`src/rtl/fb_divider_prog_if.sv`:
```
// rtl/fb_divider_prog_if.sv - control and status bundle of the programmable feedback divider
interface fb_divider_prog_if #(
  parameter int CNT_W  = 8,
  parameter int PCNT_W = 16
) ();
  logic              en;
  logic [CNT_W-1:0]  div_n;
  logic              div_load;
  logic              clk_fb;
  logic              fb_edge;
  logic              upd_done;
  logic              upd_pend;
  logic [CNT_W-1:0]  n_active;
  logic [PCNT_W-1:0] fb_periods;

  modport master (
    output en, div_n, div_load,
    input  clk_fb, fb_edge, upd_done, upd_pend, n_active, fb_periods
  );

  modport slave (
    input  en, div_n, div_load,
    output clk_fb, fb_edge, upd_done, upd_pend, n_active, fb_periods
  );
endinterface

```
`src/rtl/fb_divider_prog.sv`:
```
// rtl/fb_divider_prog.sv - programmable PLL feedback divider with boundary-aligned ratio updates
module fb_divider_prog #(
  parameter int CNT_W     = 8,
  parameter int DEFAULT_N = 4,
  parameter int PCNT_W    = 16
) (
  input  logic                clk,
  input  logic                rst_n,
  fb_divider_prog_if.slave    bus
);
  localparam logic [CNT_W-1:0] DEF_N = CNT_W'(DEFAULT_N);
  localparam logic [CNT_W-1:0] ONE   = CNT_W'(1);
  localparam logic [CNT_W-1:0] TWO   = CNT_W'(2);

  logic [CNT_W-1:0]  cnt_q, cnt_d;
  logic [CNT_W-1:0]  n_active_q, n_active_d;
  logic [CNT_W-1:0]  pend_n_q, pend_n_d;
  logic              upd_pend_q, upd_pend_d;
  logic              clk_fb_q, clk_fb_d;
  logic              fb_edge_q, fb_edge_d;
  logic              upd_done_q, upd_done_d;
  logic [PCNT_W-1:0] fb_periods_q, fb_periods_d;

  // One extra bit so ceil(N/2) and cnt+1 do not overflow at N = 2**CNT_W-1
  logic [CNT_W:0]    half;
  logic [CNT_W:0]    cnt_inc;
  logic              wrap;
  logic [CNT_W-1:0]  load_n;

  always_comb begin
    half    = ({1'b0, n_active_q} + (CNT_W+1)'(1)) >> 1;
    cnt_inc = {1'b0, cnt_q} + (CNT_W+1)'(1);
    wrap    = (cnt_q == n_active_q - ONE);
    load_n  = (bus.div_n < TWO) ? TWO : bus.div_n;

    cnt_d        = cnt_q;
    n_active_d   = n_active_q;
    pend_n_d     = pend_n_q;
    upd_pend_d   = upd_pend_q;
    clk_fb_d     = clk_fb_q;
    fb_edge_d    = 1'b0;
    upd_done_d   = 1'b0;
    fb_periods_d = fb_periods_q;

    if (bus.en) begin
      if (wrap) begin
        cnt_d     = '0;
        clk_fb_d  = 1'b1;
        fb_edge_d = 1'b1;
        if (fb_periods_q != '1) begin
          fb_periods_d = fb_periods_q + PCNT_W'(1);
        end
        if (upd_pend_q) begin
          n_active_d = pend_n_q;
          upd_pend_d = 1'b0;
          upd_done_d = 1'b1;
        end
      end else begin
        cnt_d    = cnt_inc[CNT_W-1:0];
        clk_fb_d = (cnt_inc < half);
      end
    end else begin
      // Parking at n-1 makes the first enabled edge a wrap, i.e. a clean rise
      clk_fb_d = 1'b0;
      if (upd_pend_q) begin
        n_active_d = pend_n_q;
        cnt_d      = pend_n_q - ONE;
        upd_pend_d = 1'b0;
        upd_done_d = 1'b1;
      end else begin
        cnt_d = n_active_q - ONE;
      end
    end

    // Applied after the boundary logic so a load on a wrap edge stays pending
    if (bus.div_load) begin
      pend_n_d   = load_n;
      upd_pend_d = 1'b1;
    end
  end

  always_ff @(posedge clk) begin
    if (!rst_n) begin
      cnt_q        <= DEF_N - ONE;
      n_active_q   <= DEF_N;
      pend_n_q     <= DEF_N;
      upd_pend_q   <= 1'b0;
      clk_fb_q     <= 1'b0;
      fb_edge_q    <= 1'b0;
      upd_done_q   <= 1'b0;
      fb_periods_q <= '0;
    end else begin
      cnt_q        <= cnt_d;
      n_active_q   <= n_active_d;
      pend_n_q     <= pend_n_d;
      upd_pend_q   <= upd_pend_d;
      clk_fb_q     <= clk_fb_d;
      fb_edge_q    <= fb_edge_d;
      upd_done_q   <= upd_done_d;
      fb_periods_q <= fb_periods_d;
    end
  end

  assign bus.clk_fb     = clk_fb_q;
  assign bus.fb_edge    = fb_edge_q;
  assign bus.upd_done   = upd_done_q;
  assign bus.upd_pend   = upd_pend_q;
  assign bus.n_active   = n_active_q;
  assign bus.fb_periods = fb_periods_q;
endmodule

```
`src/flat_wrapper.sv`:
```
// flat-port wrapper written by rule: the top's interface ports become plain ports
module fb_divider_prog_flat 
#(
  parameter int CNT_W     = 8,
  parameter int DEFAULT_N = 4,
  parameter int PCNT_W    = 16
)
  (clk, rst_n, bus_en, bus_div_n, bus_div_load, bus_clk_fb, bus_fb_edge, bus_upd_done, bus_upd_pend, bus_n_active, bus_fb_periods);
  fb_divider_prog_if #(.CNT_W(CNT_W), .PCNT_W(PCNT_W)) bus_i ();
  input  logic clk;
  input  logic rst_n;
  input wire logic [$bits(bus_i.en)-1:0] bus_en;
  input wire logic [$bits(bus_i.div_n)-1:0] bus_div_n;
  input wire logic [$bits(bus_i.div_load)-1:0] bus_div_load;
  output wire logic [$bits(bus_i.clk_fb)-1:0] bus_clk_fb;
  output wire logic [$bits(bus_i.fb_edge)-1:0] bus_fb_edge;
  output wire logic [$bits(bus_i.upd_done)-1:0] bus_upd_done;
  output wire logic [$bits(bus_i.upd_pend)-1:0] bus_upd_pend;
  output wire logic [$bits(bus_i.n_active)-1:0] bus_n_active;
  output wire logic [$bits(bus_i.fb_periods)-1:0] bus_fb_periods;
  assign bus_i.en = bus_en;
  assign bus_i.div_n = bus_div_n;
  assign bus_i.div_load = bus_div_load;
  assign bus_clk_fb = bus_i.clk_fb;
  assign bus_fb_edge = bus_i.fb_edge;
  assign bus_upd_done = bus_i.upd_done;
  assign bus_upd_pend = bus_i.upd_pend;
  assign bus_n_active = bus_i.n_active;
  assign bus_fb_periods = bus_i.fb_periods;
  fb_divider_prog #(.CNT_W(CNT_W), .DEFAULT_N(DEFAULT_N), .PCNT_W(PCNT_W)) u_core (.clk(clk), .rst_n(rst_n), .bus(bus_i));
endmodule
```
`config.mk`:
```
export PLATFORM = asap7
export DESIGN_NAME = fb_divider_prog_flat
export DESIGN_NICKNAME = d
export VERILOG_FILES = /design/src/rtl/fb_divider_prog_if.sv /design/src/rtl/fb_divider_prog.sv /design/src/flat_wrapper.sv
export SDC_FILE = /design/constraint.sdc
export NUM_CORES = 1
export LEC_CHECK = 0
export ABC_AREA = 0
export BUFFER_PORTS_ARGS = -buffer_cell BUFx2_ASAP7_75t_R
export CORE_MARGIN = 0.75
export CORE_UTILIZATION = 58
export CORNER = TC
export DETAILED_ROUTE_END_ITERATION = 12
export HOLD_SLACK_MARGIN = 2.0
export PLACE_DENSITY = 0.81
export SYNTH_ARGS = -nofsm -noshare
export SYNTH_HDL_FRONTEND = slang
export SYNTH_SLANG_ARGS = --single-unit
```
`constraint.sdc`:
```
# times in ps, capacitances in fF
create_clock -name clk -period 430 [get_ports clk]
set_input_delay 64.5 -clock clk [delete_from_list [all_inputs] [get_ports clk]]
set_output_delay 64.5 -clock clk [all_outputs]
set_load 1 [all_outputs]
```
==> flow_metrics.tcl, run 1 <==
set metrics [dict create \
    core_um2 67.36 \
    yosys_warnings 1 \
    clock-skew-final_ps 6.076 \
    antennaDiodeCount 0 \
    clkSinkCount 44 \
    detail_route.first_pass.iterations 4 \
    synthFlopType "DFFHQNx1_ASAP7_75t_R" \
    initial_core_util_pct 60.00 \
    totalNegativeSetupSlack_ps 0 \
    detail_route.iter0.violations 51 \
    timing.final.setup_violations 0 \
    mean_cell_area_of_the_mapped_netlist_um2 0.1255 \
    synth_seq_cells 44 \
    synthDistinctLibCells 38 \
    die-height_um 9.847 \
    worstPathRequired_ps 476 \
    tightest_slew_ps 91.43 \
    max-cap-violations 0 \
    seq_area_frac_synth_pct 31.75 \
    final.period_utilization_pct 96.01 \
    max_freq_mhz 2422 \
    critical_path.reg2reg.startpoint "u_core.bus.n_active[2]" \
    max-clock-path-buffers 2 \
    hold_ws_ps 25.31 \
    syn_inst 322 \
    arrival_ps 458 \
    cell_depth_of_the_worst_hold_path 2 \
    place.port_buffers 39 \
    worst_setup_path_start_kind "register" \
    multiInputGateArea_um2 23.66 \
    asyncSetResetFlopFracSynth_pct 0 \
    global_route_wire_length_before_repair_um 1166 \
    route.final.wire_length_um 699 \
    ant_nets 0 \
    power.density_nw_per_um2 6378 \
    worst-r2r-setup-slack_ps 17 \
    cts-hold-fix-buffers 0 \
    root_buffer_cell "BUFx2_ASAP7_75t_R" \
    holdPathEnd "u_core.pend_n_q[1]" \
    die_area_um2 96.96 \
    grt_start_max_net_pins 25 \
    rows 30 \
    ff2ff_path_depth 8 \
    cts-resized-gates 0 \
    seq_area_um2 12.83 \
    io_pins 40 \
    synthesis.area_um2 40.42 \
    final_period_minus_worst_setup_slack_ps 412.9 \
    grt_pass1_vias 2753 \
    hold_class "primary input to register" \
    grt-ovfl-total 0 \
    cts_tree "done" \
    post-cts-setup-buffers 0 \
    dp.final_hpwl_um 537.5 \
    num-nets-final 370 \
    flow.area_growth_from_synthesis_pct 10.03 \
    gp_congestion 0.5504 \
    clkTransAtPathRegs_ps 42 \
    cts.htree.levels 2 \
    finish.utilization_pct 66.02 \
    worstSetupStartpoint "u_core.bus.n_active[2]" \
    via_per_inst 6.959 \
    fillerInstances 415 \
    clock_latency_on_the_worst_skew_pair_ps 56 \
    worstReg2RegEnd "u_core.bus.fb_periods[3]" \
    drive_gt1_share_pct 41.23 \
    num_vias 2916 \
    worst_slew_margin_rel_pct 71.43 \
    critical_path.max_fanout 11 \
    numCtsBuffers 5 \
    ir_worst_vdd_mv 1.921 \
    grt_setup_unrepaired "no" \
    hold_violation_count_in_the_final_report 0 \
    detail_route.drc_violations 0 \
    synth_fp_nets 334 \
    setup.worst_path.end_class "register" \
    path_class "register to register" \
    timing.final.max_slew_violations 0 \
    leakage_nw 40.96 \
    timing.hold.worst.start "bus_div_n[1]" \
    die_w_um 9.847 \
    drt-wirelength-per-cell_um 1.668 \
    outcome "finished, final reports clean" \
    groute.usage.overall_pct 8.977 \
]
## registers in the layout, indices dropped and copies added, names as in the netlist
name and cells:
u_core.pend_n_q 8, u_core.cnt_q 8, u_core.bus.upd_done 1, u_core.bus.clk_fb 1, u_core.bus.upd_pend 1, u_core.bus.n_active 8
u_core.bus.fb_edge 1, u_core.bus.fb_periods 16
## metrics by stage
step / power (W) / cell area [um2] / worst slack (ps) / instances
after floorplan: 0.0002204 / 40.42 / 34.21 / 322
after global placement: 0.0002294 / 43.86 / 29.46 / 411
after detailed placement: 0.0002302 / 43.86 / 23.08 / 411
after CTS: 0.0002837 / 44.47 / 19.87 / 419
after global routing: 0.0002916 / 44.47 / 10.05 / 419
final: 0.0002836 / 44.47 / 17.15 / 419
## power by group
part	switching (W)	leakage, nW	total (W)	internal, W
Sequential	0.0000102	9.77	0.000141	0.000130
Clock	0.0000401	0.605	0.0000580	0.0000179
Combinational	0.0000387	30.6	0.0000849	0.0000462
## how the worst max path moves through the flow
stage,end,slack [ps]
after floorplan,u_core.bus.fb_periods[11],34
after global placement,u_core.bus.fb_periods[3],29
after detailed placement,u_core.bus.fb_periods[3],23
after CTS,u_core.bus.fb_periods[3],20
after global routing,u_core.bus.fb_periods[3],10
final,u_core.bus.fb_periods[3],17
## cells in the mapped netlist (12+ instances only)
master / number / area, um2
AND2x2_ASAP7_75t_R: 17 / 1.487
AND3x1_ASAP7_75t_R: 17 / 1.487
AO21x1_ASAP7_75t_R: 22 / 1.925
BUFx2_ASAP7_75t_R: 13 / 0.9477
DFFHQNx1_ASAP7_75t_R: 44 / 12.83
INVx1_ASAP7_75t_R: 42 / 1.837
NAND2x1_ASAP7_75t_R: 21 / 1.837
OA211x2_ASAP7_75t_R: 18 / 2.100
OA21x2_ASAP7_75t_R: 12 / 1.225
OR3x1_ASAP7_75t_R: 12 / 1.050
XNOR2x2_ASAP7_75t_R: 17 / 2.726
## layout make-up
cell class | instances | share of cell area [%]
Sequential cell | 44 | 28.85
Tap cell | 60 | 3.934
Clock inverter | 1 | 0.2295
Inverter | 43 | 4.262
Timing Repair Buffer | 49 | 8.361
Clock buffer | 7 | 1.148
Multi-Input combinational cell | 215 | 53.21
## cell usage in the layout, fill, tap and decap left out, types with 2 or more instances in the layout
master                Yosys  layout
NOR2x1_ASAP7_75t_R        9       9
AND2x2_ASAP7_75t_R       17      17
INVx1_ASAP7_75t_R        42      42
BUFx3_ASAP7_75t_R         1      10
NAND2x1_ASAP7_75t_R      21      21
NOR3x1_ASAP7_75t_R        3       3
AOI21x1_ASAP7_75t_R       2       2
DFFHQNx1_ASAP7_75t_R     44      44
NAND3x1_ASAP7_75t_R       4       4
OR2x2_ASAP7_75t_R         9       9
AO32x1_ASAP7_75t_R        9       9
OR3x1_ASAP7_75t_R        12      12
MAJx2_ASAP7_75t_R         3       3
OAI21x1_ASAP7_75t_R       7       7
AO21x1_ASAP7_75t_R       22      22
OA21x2_ASAP7_75t_R       12      12
BUFx2_ASAP7_75t_R        13      46
OA211x2_ASAP7_75t_R      18      18
XOR2x2_ASAP7_75t_R        6       6
XNOR2x2_ASAP7_75t_R      17      17
XNOR2x1_ASAP7_75t_R       2       2
OR4x1_ASAP7_75t_R         9       9
AND3x1_ASAP7_75t_R       17      17
OR5x1_ASAP7_75t_R         3       3
AO221x1_ASAP7_75t_R       3       3
## worst max-delay path: stages, from the launching register on
cell and delay, ps:
DFFHQNx1_ASAP7_75t_R 78, AND5x2_ASAP7_75t_R 54, AND3x1_ASAP7_75t_R 32, XNOR2x1_ASAP7_75t_R 26, XNOR2x2_ASAP7_75t_R 44, OR3x1_ASAP7_75t_R 59, OR4x1_ASAP7_75t_R 56, XNOR2x2_ASAP7_75t_R 33
AND2x2_ASAP7_75t_R 19
## metal layers
layer	GRT usage (%)	wire length, um	vias up
M7	0	0	-
M6	0	0	0
M5	2.524	18	0
M4	1.791	47	31
M3	18.47	341	138
M2	20.59	290	1572
M1	-	-	1175
## kinds of logic after synthesis
logic type | synth area share (%)
compound gates | 22.01
flops | 31.75
simple gates | 25.58
buf+inv | 9.704
xor+xnor | 9.993
fa+ha+maj | 0.9740
(Power assumes the default switching activity.)
==> run 2: changes to the inputs <==
--- a/config.mk
+++ b/config.mk
@@ -5,14 +5,14 @@
 export SDC_FILE = /design/constraint.sdc
 export NUM_CORES = 1
 export LEC_CHECK = 0
-export ABC_AREA = 0
+export ABC_AREA = 1
 export BUFFER_PORTS_ARGS = -buffer_cell BUFx2_ASAP7_75t_R
 export CORE_MARGIN = 0.75
-export CORE_UTILIZATION = 58
+export CORE_UTILIZATION = 60
 export CORNER = TC
 export DETAILED_ROUTE_END_ITERATION = 12
 export HOLD_SLACK_MARGIN = 2.0
-export PLACE_DENSITY = 0.81
+export PLACE_DENSITY = 0.83
 export SYNTH_ARGS = -nofsm -noshare
 export SYNTH_HDL_FRONTEND = slang
 export SYNTH_SLANG_ARGS = --single-unit
==> run 2 against run 1 <==
- via count grew 7.3%
- final cell count is 16% higher
- sequential cell count unchanged
- first-iteration DRC count increased by 59%
- total power grew 13%
- register-to-register slack better by 15 ps
- critical path type unchanged
- largest power group unchanged
==> flow_metrics.tcl, run 2 <==
set metrics [dict create \
    yosys_warnings 1 \
    asyncSetResetFlopFracSynth_pct 0 \
    drive_gt1_share_pct 32.94 \
    syn_inst 384 \
    tightest_slew_ps 161.4 \
    worstReg2RegEnd "u_core.bus.fb_periods[0]" \
    synth_area_leaders "DFFHQNx1_ASAP7_75t_R 27%, XOR2x2_ASAP7_75t_R 11%, AOI21x1_ASAP7_75t_R 9.0%" \
    timing.final.setup_violations 0 \
    setup.worst_path.end_class "register" \
    flip_flop_count_of_the_largest_register_after_layout 16 \
    grt-ovfl-total 0 \
    seq_area_um2 12.83 \
    max_freq_mhz 2514 \
    cts-resized-gates 0 \
    final.period_utilization_pct 92.50 \
    clkTransAtPathRegs_ps 41 \
    ant_nets 0 \
    synth_fp_nets 396 \
    post-cts-setup-buffers 0 \
    synthFlopType "DFFHQNx1_ASAP7_75t_R" \
    final_common_cell "INVx1_ASAP7_75t_R" \
    combinational_family_with_the_most_area_after_synthesis "simple AND/OR/NAND/NOR gates" \
    critical_path.reg2reg.startpoint "u_core.bus.n_active[3]" \
    clkSinkCount 44 \
    synthesized_area_fraction_occupied_by_ao_oa_aoi_and_oai_cells_pct 22.34 \
    initial_core_util_pct 62.31 \
    synthMostInstantiatedCell "INVx1_ASAP7_75t_R" \
    fraction_of_synthesized_cell_area_in_xor_and_xnor_cells_pct 12.40 \
    numCtsBuffers 5 \
    route.final.wire_length_um 790 \
    clock-skew-final_ps 5.870 \
    leakage_nw 47.14 \
    synth_largest_type_area_fraction_pct 26.75 \
    mean_cell_area_of_the_mapped_netlist_um2 0.1249 \
    cts_tree "done" \
    worst_slew_margin_rel_pct 49.55 \
    num_vias 3128 \
    ff2ff_path_depth 12 \
    grt_setup_unrepaired "no" \
    global_route_wire_length_before_repair_um 1310 \
    ir_worst_vdd_mv 2.395 \
    core_um2 76.98 \
    max-clock-path-buffers 2 \
    place.port_buffers 39 \
    max-cap-violations 0 \
    cts.htree.levels 2 \
    synthesis.area_um2 47.97 \
    fillerInstances 412 \
    grt_pass1_vias 3022 \
    arrival_ps 442 \
    num-nets-final 434 \
    cell_depth_of_the_worst_hold_path 2 \
    hold_class "primary input to register" \
    cts-hold-fix-buffers 0 \
    hold_violation_count_in_the_final_report 0 \
    synth.cells.most_frequent "48 x INVx1_ASAP7_75t_R, 45 x NAND2x1_ASAP7_75t_R, 44 x DFFHQNx1_ASAP7_75t_R, 37 x AOI21x1_ASAP7_75t_R, 34 x NOR2x1_ASAP7_75t_R" \
    worstPathRequired_ps 474 \
    final_period_minus_worst_setup_slack_ps 397.7 \
    synth_seq_cells 44 \
    root_buffer_cell "BUFx2_ASAP7_75t_R" \
    flow.area_growth_from_synthesis_pct 10.52 \
    timing.hold.worst.start "bus_div_n[6]" \
    worst_setup_path_start_kind "register" \
    post_route_standard_cell_area_excluding_fillers_um2 53.01 \
    detail_route.iter0.violations 81 \
    synth-adder-area-share_pct 0 \
    dpl-instance-area_um2 52.01 \
    die_area_um2 109.0 \
    path_class "register to register" \
    die_w_um 10.44 \
    drt-wirelength-per-cell_um 1.626 \
    via_per_inst 6.436 \
    detail_route.first_pass.iterations 4 \
    seq_area_frac_synth_pct 26.75 \
    power.density_nw_per_um2 6038 \
    totalNegativeSetupSlack_ps 0 \
    most-common-layout-cells "48 x INVx1_ASAP7_75t_R, 45 x NAND2x1_ASAP7_75t_R, 44 x BUFx2_ASAP7_75t_R, 44 x DFFHQNx1_ASAP7_75t_R, 37 x AOI21x1_ASAP7_75t_R" \
    multiInputGateArea_um2 31.30 \
    worst-r2r-setup-slack_ps 32 \
    io_pins 40 \
    groute.usage.overall_pct 9.152 \
    dp.final_hpwl_um 631.3 \
    synthDistinctLibCells 33 \
    synth.largest_area_cell "DFFHQNx1_ASAP7_75t_R" \
    rows 32 \
    antennaDiodeCount 0 \
    grt_start_max_net_pins 17 \
    clock_latency_on_the_worst_skew_pair_ps 56 \
    critical_path.max_fanout 16 \
    timing.final.max_slew_violations 0 \
    detail_route.drc_violations 0 \
    outcome "finished, final reports clean" \
    holdPathEnd "u_core.pend_n_q[6]" \
    gp_congestion 0.6333 \
    die-height_um 10.44 \
    synth_simple_gate_area_share_pct 30.52 \
]
-- run 2: changes by cell type after synthesis, sizes merged, moves of 17 or more --
| cell | previous run | this run |
|---|---|---|
| AOI21 | 2 | 37 |
| NAND2 | 21 | 52 |
| NAND3 | 4 | 21 |
| NOR2 | 9 | 38 |
| XOR2 | 6 | 33 |
-- run 2: per-stage QoR --
| step | cells | util, % | power (W) | setup slack [ps] | hold slack, ps |
|---|---|---|---|---|---|
| finish | 486 | 68.86 | 0.0003201 | 32.26 | 24.91 |
| global route | 486 | 68.86 | 0.0003293 | 17.15 | 19.16 |
| CTS | 486 | 68.86 | 0.0003212 | 36.14 | 23.40 |
| detailed placement | 479 | 67.56 | 0.0002411 | 38.48 | 72.63 |
| global placement | 479 | 67.56 | 0.0002401 | 44.56 | 71.88 |
| floorplan | 384 | - | 0.0002291 | 60.74 | 70.39 |
-- run 2: worst max path at each step --
stage / slack, ps / start / end / cells past startpoint
global route: 17 / u_core.bus.n_active[1] / u_core.bus.fb_periods[0] / 12
finish: 32 / u_core.bus.n_active[3] / u_core.bus.fb_periods[0] / 12
floorplan: 61 / u_core.bus.n_active[3] / u_core.bus.fb_periods[8] / 11
detailed placement: 38 / u_core.bus.n_active[3] / u_core.bus.fb_periods[0] / 12
CTS: 36 / u_core.bus.n_active[1] / u_core.bus.fb_periods[1] / 10
global placement: 45 / u_core.bus.n_active[1] / u_core.bus.fb_periods[0] / 12
-- run 2: final cells by class --
cell class              count  area share, %
inverters                  53          4.538
clock buffers               7          1.898
repair buffers             47          6.793
flip-flops and latches     44          24.20
multi-input cells         271          59.05
well taps                  64          3.520
-- run 2: cell families (layout without fill, tap and decap cells) --
logic type | after synthesis | after routing
buffers and inverters | 69 | 107
DFF | 44 | 44
and+or+nand+nor | 138 | 138
AOI/OAI and AO/OA | 96 | 96
xor gates and xnor gates | 37 | 37
-- run 2: metal layers --
| metal | track usage, % | wire length (um) | vias up |
|---|---|---|---|
| M2 | 21.85 | 333 | 1662 |
| M7 | 0 | 0 | - |
| M1 | - | - | 1301 |
| M4 | 2.389 | 62 | 27 |
| M6 | 0 | 0 | 0 |
| M3 | 18.08 | 374 | 138 |
| M5 | 2.106 | 18 | 0 |
-- run 2: critical path, cell delays in order (launching register included) --
cell and delay, ps:
DFFHQNx1_ASAP7_75t_R 78, NAND2x1_ASAP7_75t_R 35, NOR2x2_ASAP7_75t_R 28, NAND3x2_ASAP7_75t_R 27, NAND2x2_ASAP7_75t_R 18, AOI21x1_ASAP7_75t_R 19
INVx1_ASAP7_75t_R 14, AOI21x1_ASAP7_75t_R 24, NAND2x2_ASAP7_75t_R 17, NOR2x2_ASAP7_75t_R 29, NAND2x2_ASAP7_75t_R 42, AND2x2_ASAP7_75t_R 37
NOR2x1_ASAP7_75t_R 11
-- run 2: report_power, final --
group	internal (W)	switching, W
logic	0.0000405	0.0000594
clock network	0.0000446	0.0000398
registers	0.000128	0.00000750
total	0.000213	0.000107
==> run 3: changes to the inputs <==
--- a/config.mk
+++ b/config.mk
@@ -8,11 +8,11 @@
 export ABC_AREA = 1
 export BUFFER_PORTS_ARGS = -buffer_cell BUFx2_ASAP7_75t_R
 export CORE_MARGIN = 0.75
-export CORE_UTILIZATION = 60
+export CORE_UTILIZATION = 55
 export CORNER = TC
 export DETAILED_ROUTE_END_ITERATION = 12
 export HOLD_SLACK_MARGIN = 2.0
-export PLACE_DENSITY = 0.83
+export PLACE_DENSITY = 0.77
 export SYNTH_ARGS = -nofsm -noshare
 export SYNTH_HDL_FRONTEND = slang
 export SYNTH_SLANG_ARGS = --single-unit
==> run 3 against run 2 <==
- total power is 7.5% lower
- fmax is 2.5% lower
- largest power group unchanged
- via count is 0.19% higher
- critical endpoint unchanged
- non-clock buffer count is 1 lower
- sequential power hardly changed
- sequential share of layout area is 0.15 points higher
- largest cell class unchanged
- global-route usage is 0.50 points lower
- final area is 0.61% lower
- setup slack worse by 10 ps
- first-iteration DRC count is 51% lower
- clock skew is 0.49 ps lower
==> flow_metrics.tcl, run 3 (same netlist as run 2, synthesis figures left out) <==
set metrics [dict create \
    cts_tree "done" \
    drt-wirelength-per-cell_um 1.653 \
    crit_chain "NAND2x2 > NOR2x2 > NAND3x2 > NAND2x2 > AOI21x1 > INVx1 > AOI21x1 > NAND2x2 > NOR2x2 > NAND2x2 > AND2x2 > NOR2x1" \
    numCtsBuffers 5 \
    ir_worst_vdd_mv 1.477 \
    multiInputGateArea_um2 31.30 \
    power.density_nw_per_um2 5618 \
    seqPwrFrac_pct 45.9 \
    dp.cells 482 \
    grt_pass1_vias 3017 \
    post-cts-setup-buffers 0 \
    grt_start_max_net_pins 23 \
    grt-ovfl-total 0 \
    setup.worst_path.end_class "register" \
    final_common_cell "INVx1_ASAP7_75t_R" \
    post-layout-total-power_w 0.0002960 \
    drive_gt1_share_pct 32.94 \
    fillerInstances 484 \
    power.switching_w 0.0001094 \
    gp_congestion 0.6119 \
    flow.area_growth_from_synthesis_pct 9.848 \
    final_period_minus_worst_setup_slack_ps 407.9 \
    clkTransAtPathRegs_ps 44 \
    cp_slowest_stage_delay_ps 80 \
    critical_path.max_fanout 16 \
    detail_route.iter0.violations 40 \
    switching_part_of_the_total_pct 36.96 \
    preCtsSetupSlack_ps 28.25 \
    max-clock-path-buffers 2 \
    worstPathRequired_ps 475 \
    dp.final_hpwl_um 656.1 \
    worst_slew_margin_rel_pct 61.05 \
    tightest_slew_ps 124.6 \
    cts.htree.levels 2 \
    cell_depth_of_the_worst_hold_path 2 \
    outcome "finished, final reports clean" \
    wl_m2_um 338 \
    grt_setup_unrepaired "no" \
    detail_route.drc_violations 0 \
    hold_class "primary input to register" \
    m3_wirelength_um 391 \
    final.period_utilization_pct 94.86 \
    max-cap-violations 0 \
    groute.usage.overall_pct 8.652 \
    ant_nets 0 \
    totalNegativeSetupSlack_ps 0 \
    most-common-layout-cells "48 x INVx1_ASAP7_75t_R, 45 x NAND2x1_ASAP7_75t_R, 44 x BUFx2_ASAP7_75t_R, 44 x DFFHQNx1_ASAP7_75t_R, 37 x AOI21x1_ASAP7_75t_R" \
    hold_violation_count_in_the_final_report 0 \
    critical_path.most_common_cell "NAND2x2_ASAP7_75t_R" \
    path_class "register to register" \
    clkSinkCount 44 \
    m4_wirelength_um 57 \
    global_route_wire_length_before_repair_um 1355 \
    die-height_um 10.84 \
    clock_latency_on_the_worst_skew_pair_ps 57 \
    arrival_ps 453 \
    leakage_nw 46.31 \
    antennaDiodeCount 0 \
    cts-hold-fix-buffers 0 \
    detail_route.first_pass.iterations 2 \
    ff2ff_path_depth 12 \
    intPower_w 0.0001866 \
    num-nets-final 433 \
    timing.final.max_slew_violations 0 \
    flip_flop_count_of_the_largest_register_after_layout 16 \
    die_area_um2 117.5 \
    power.share.clock_pct 20.8 \
    worst_setup_path_start_kind "register" \
    route.final.wire_length_um 810 \
    root_buffer_cell "BUFx2_ASAP7_75t_R" \
    cts-resized-gates 0 \
    clock-skew-final_ps 5.385 \
    max_freq_mhz 2452 \
    timing.final.setup_violations 0 \
    place.port_buffers 39 \
    rows 34 \
    die_w_um 10.84 \
    core_um2 85.26 \
    slowest_stage "DFFHQNx1_ASAP7_75t_R" \
    combinationalPowerShare_pct 33.3 \
    fin_ws_ps 22.12 \
    seq_area_um2 12.83 \
    num_vias 3134 \
    final-instance-count-excl-fill 490 \
    via_per_inst 6.396 \
    io_pins 40 \
    initial_core_util_pct 56.26 \
]
## run 3: stage by stage
| step | utilization [%] | hold WS [ps] | instance area, um2 |
|---|---|---|---|
| floorplan | - | 70.39 | 47.97 |
| global placement | 61.03 | 71.71 | 52.04 |
| detailed placement | 61.03 | 73.33 | 52.04 |
| CTS | 61.80 | 20.81 | 52.69 |
| global route | 61.80 | 17.67 | 52.69 |
| finish | 61.80 | 23.31 | 52.69 |
## run 3: area by class of cell
| type | count | area share (%) |
|---|---|---|
| well taps | 68 | 3.763 |
| clock buffers | 6 | 0.9131 |
| repair buffers | 46 | 6.669 |
| inverters | 53 | 4.566 |
| multi-input cells | 271 | 59.41 |
| flip-flops and latches | 44 | 24.35 |
| clock inverters | 2 | 0.3320 |
## run 3: power by group through the flow
stage                     clock (W)  combinational [W]  sequential [W]
after floorplan                   0          0.0000897        0.000139
after global placement            0          0.0000980        0.000141
after detailed placement          0          0.0000989        0.000141
after CTS                 0.0000625          0.0000991        0.000136
after global routing      0.0000664           0.000103        0.000137
final                     0.0000617          0.0000985        0.000136
## run 3: worst paths after layout
| kind | from | end | slack, ps |
|---|---|---|---|
| setup / recovery | u_core.bus.n_active[1] | u_core.bus.fb_periods[0] | 22 |
| hold / removal | bus_div_n[6] | u_core.pend_n_q[6] | 23 |
| setup reg to reg | u_core.bus.n_active[1] | u_core.bus.fb_periods[0] | 22 |
| hold reg to reg | u_core.bus.fb_periods[15] | u_core.bus.fb_periods[15] | 72 |
## run 3: critical path, delay by kind of cell (launching register included)
kind	cells	cell delay (ps)
buffers and inverters	1	16
AOI/OAI and AO/OA	2	44
and+or+nand+nor	9	251
DFF	1	80
## run 3: routing by layer
layer / vias to the layer above / global-route usage (%) / part of all wire [%]
M7: - / 0 / 0
M6: 0 / 0 / 0
M5: 0 / 2.437 / 2.8
M4: 29 / 1.940 / 7.0
M3: 142 / 16.96 / 48
M2: 1663 / 20.68 / 42
M1: 1300 / - / -
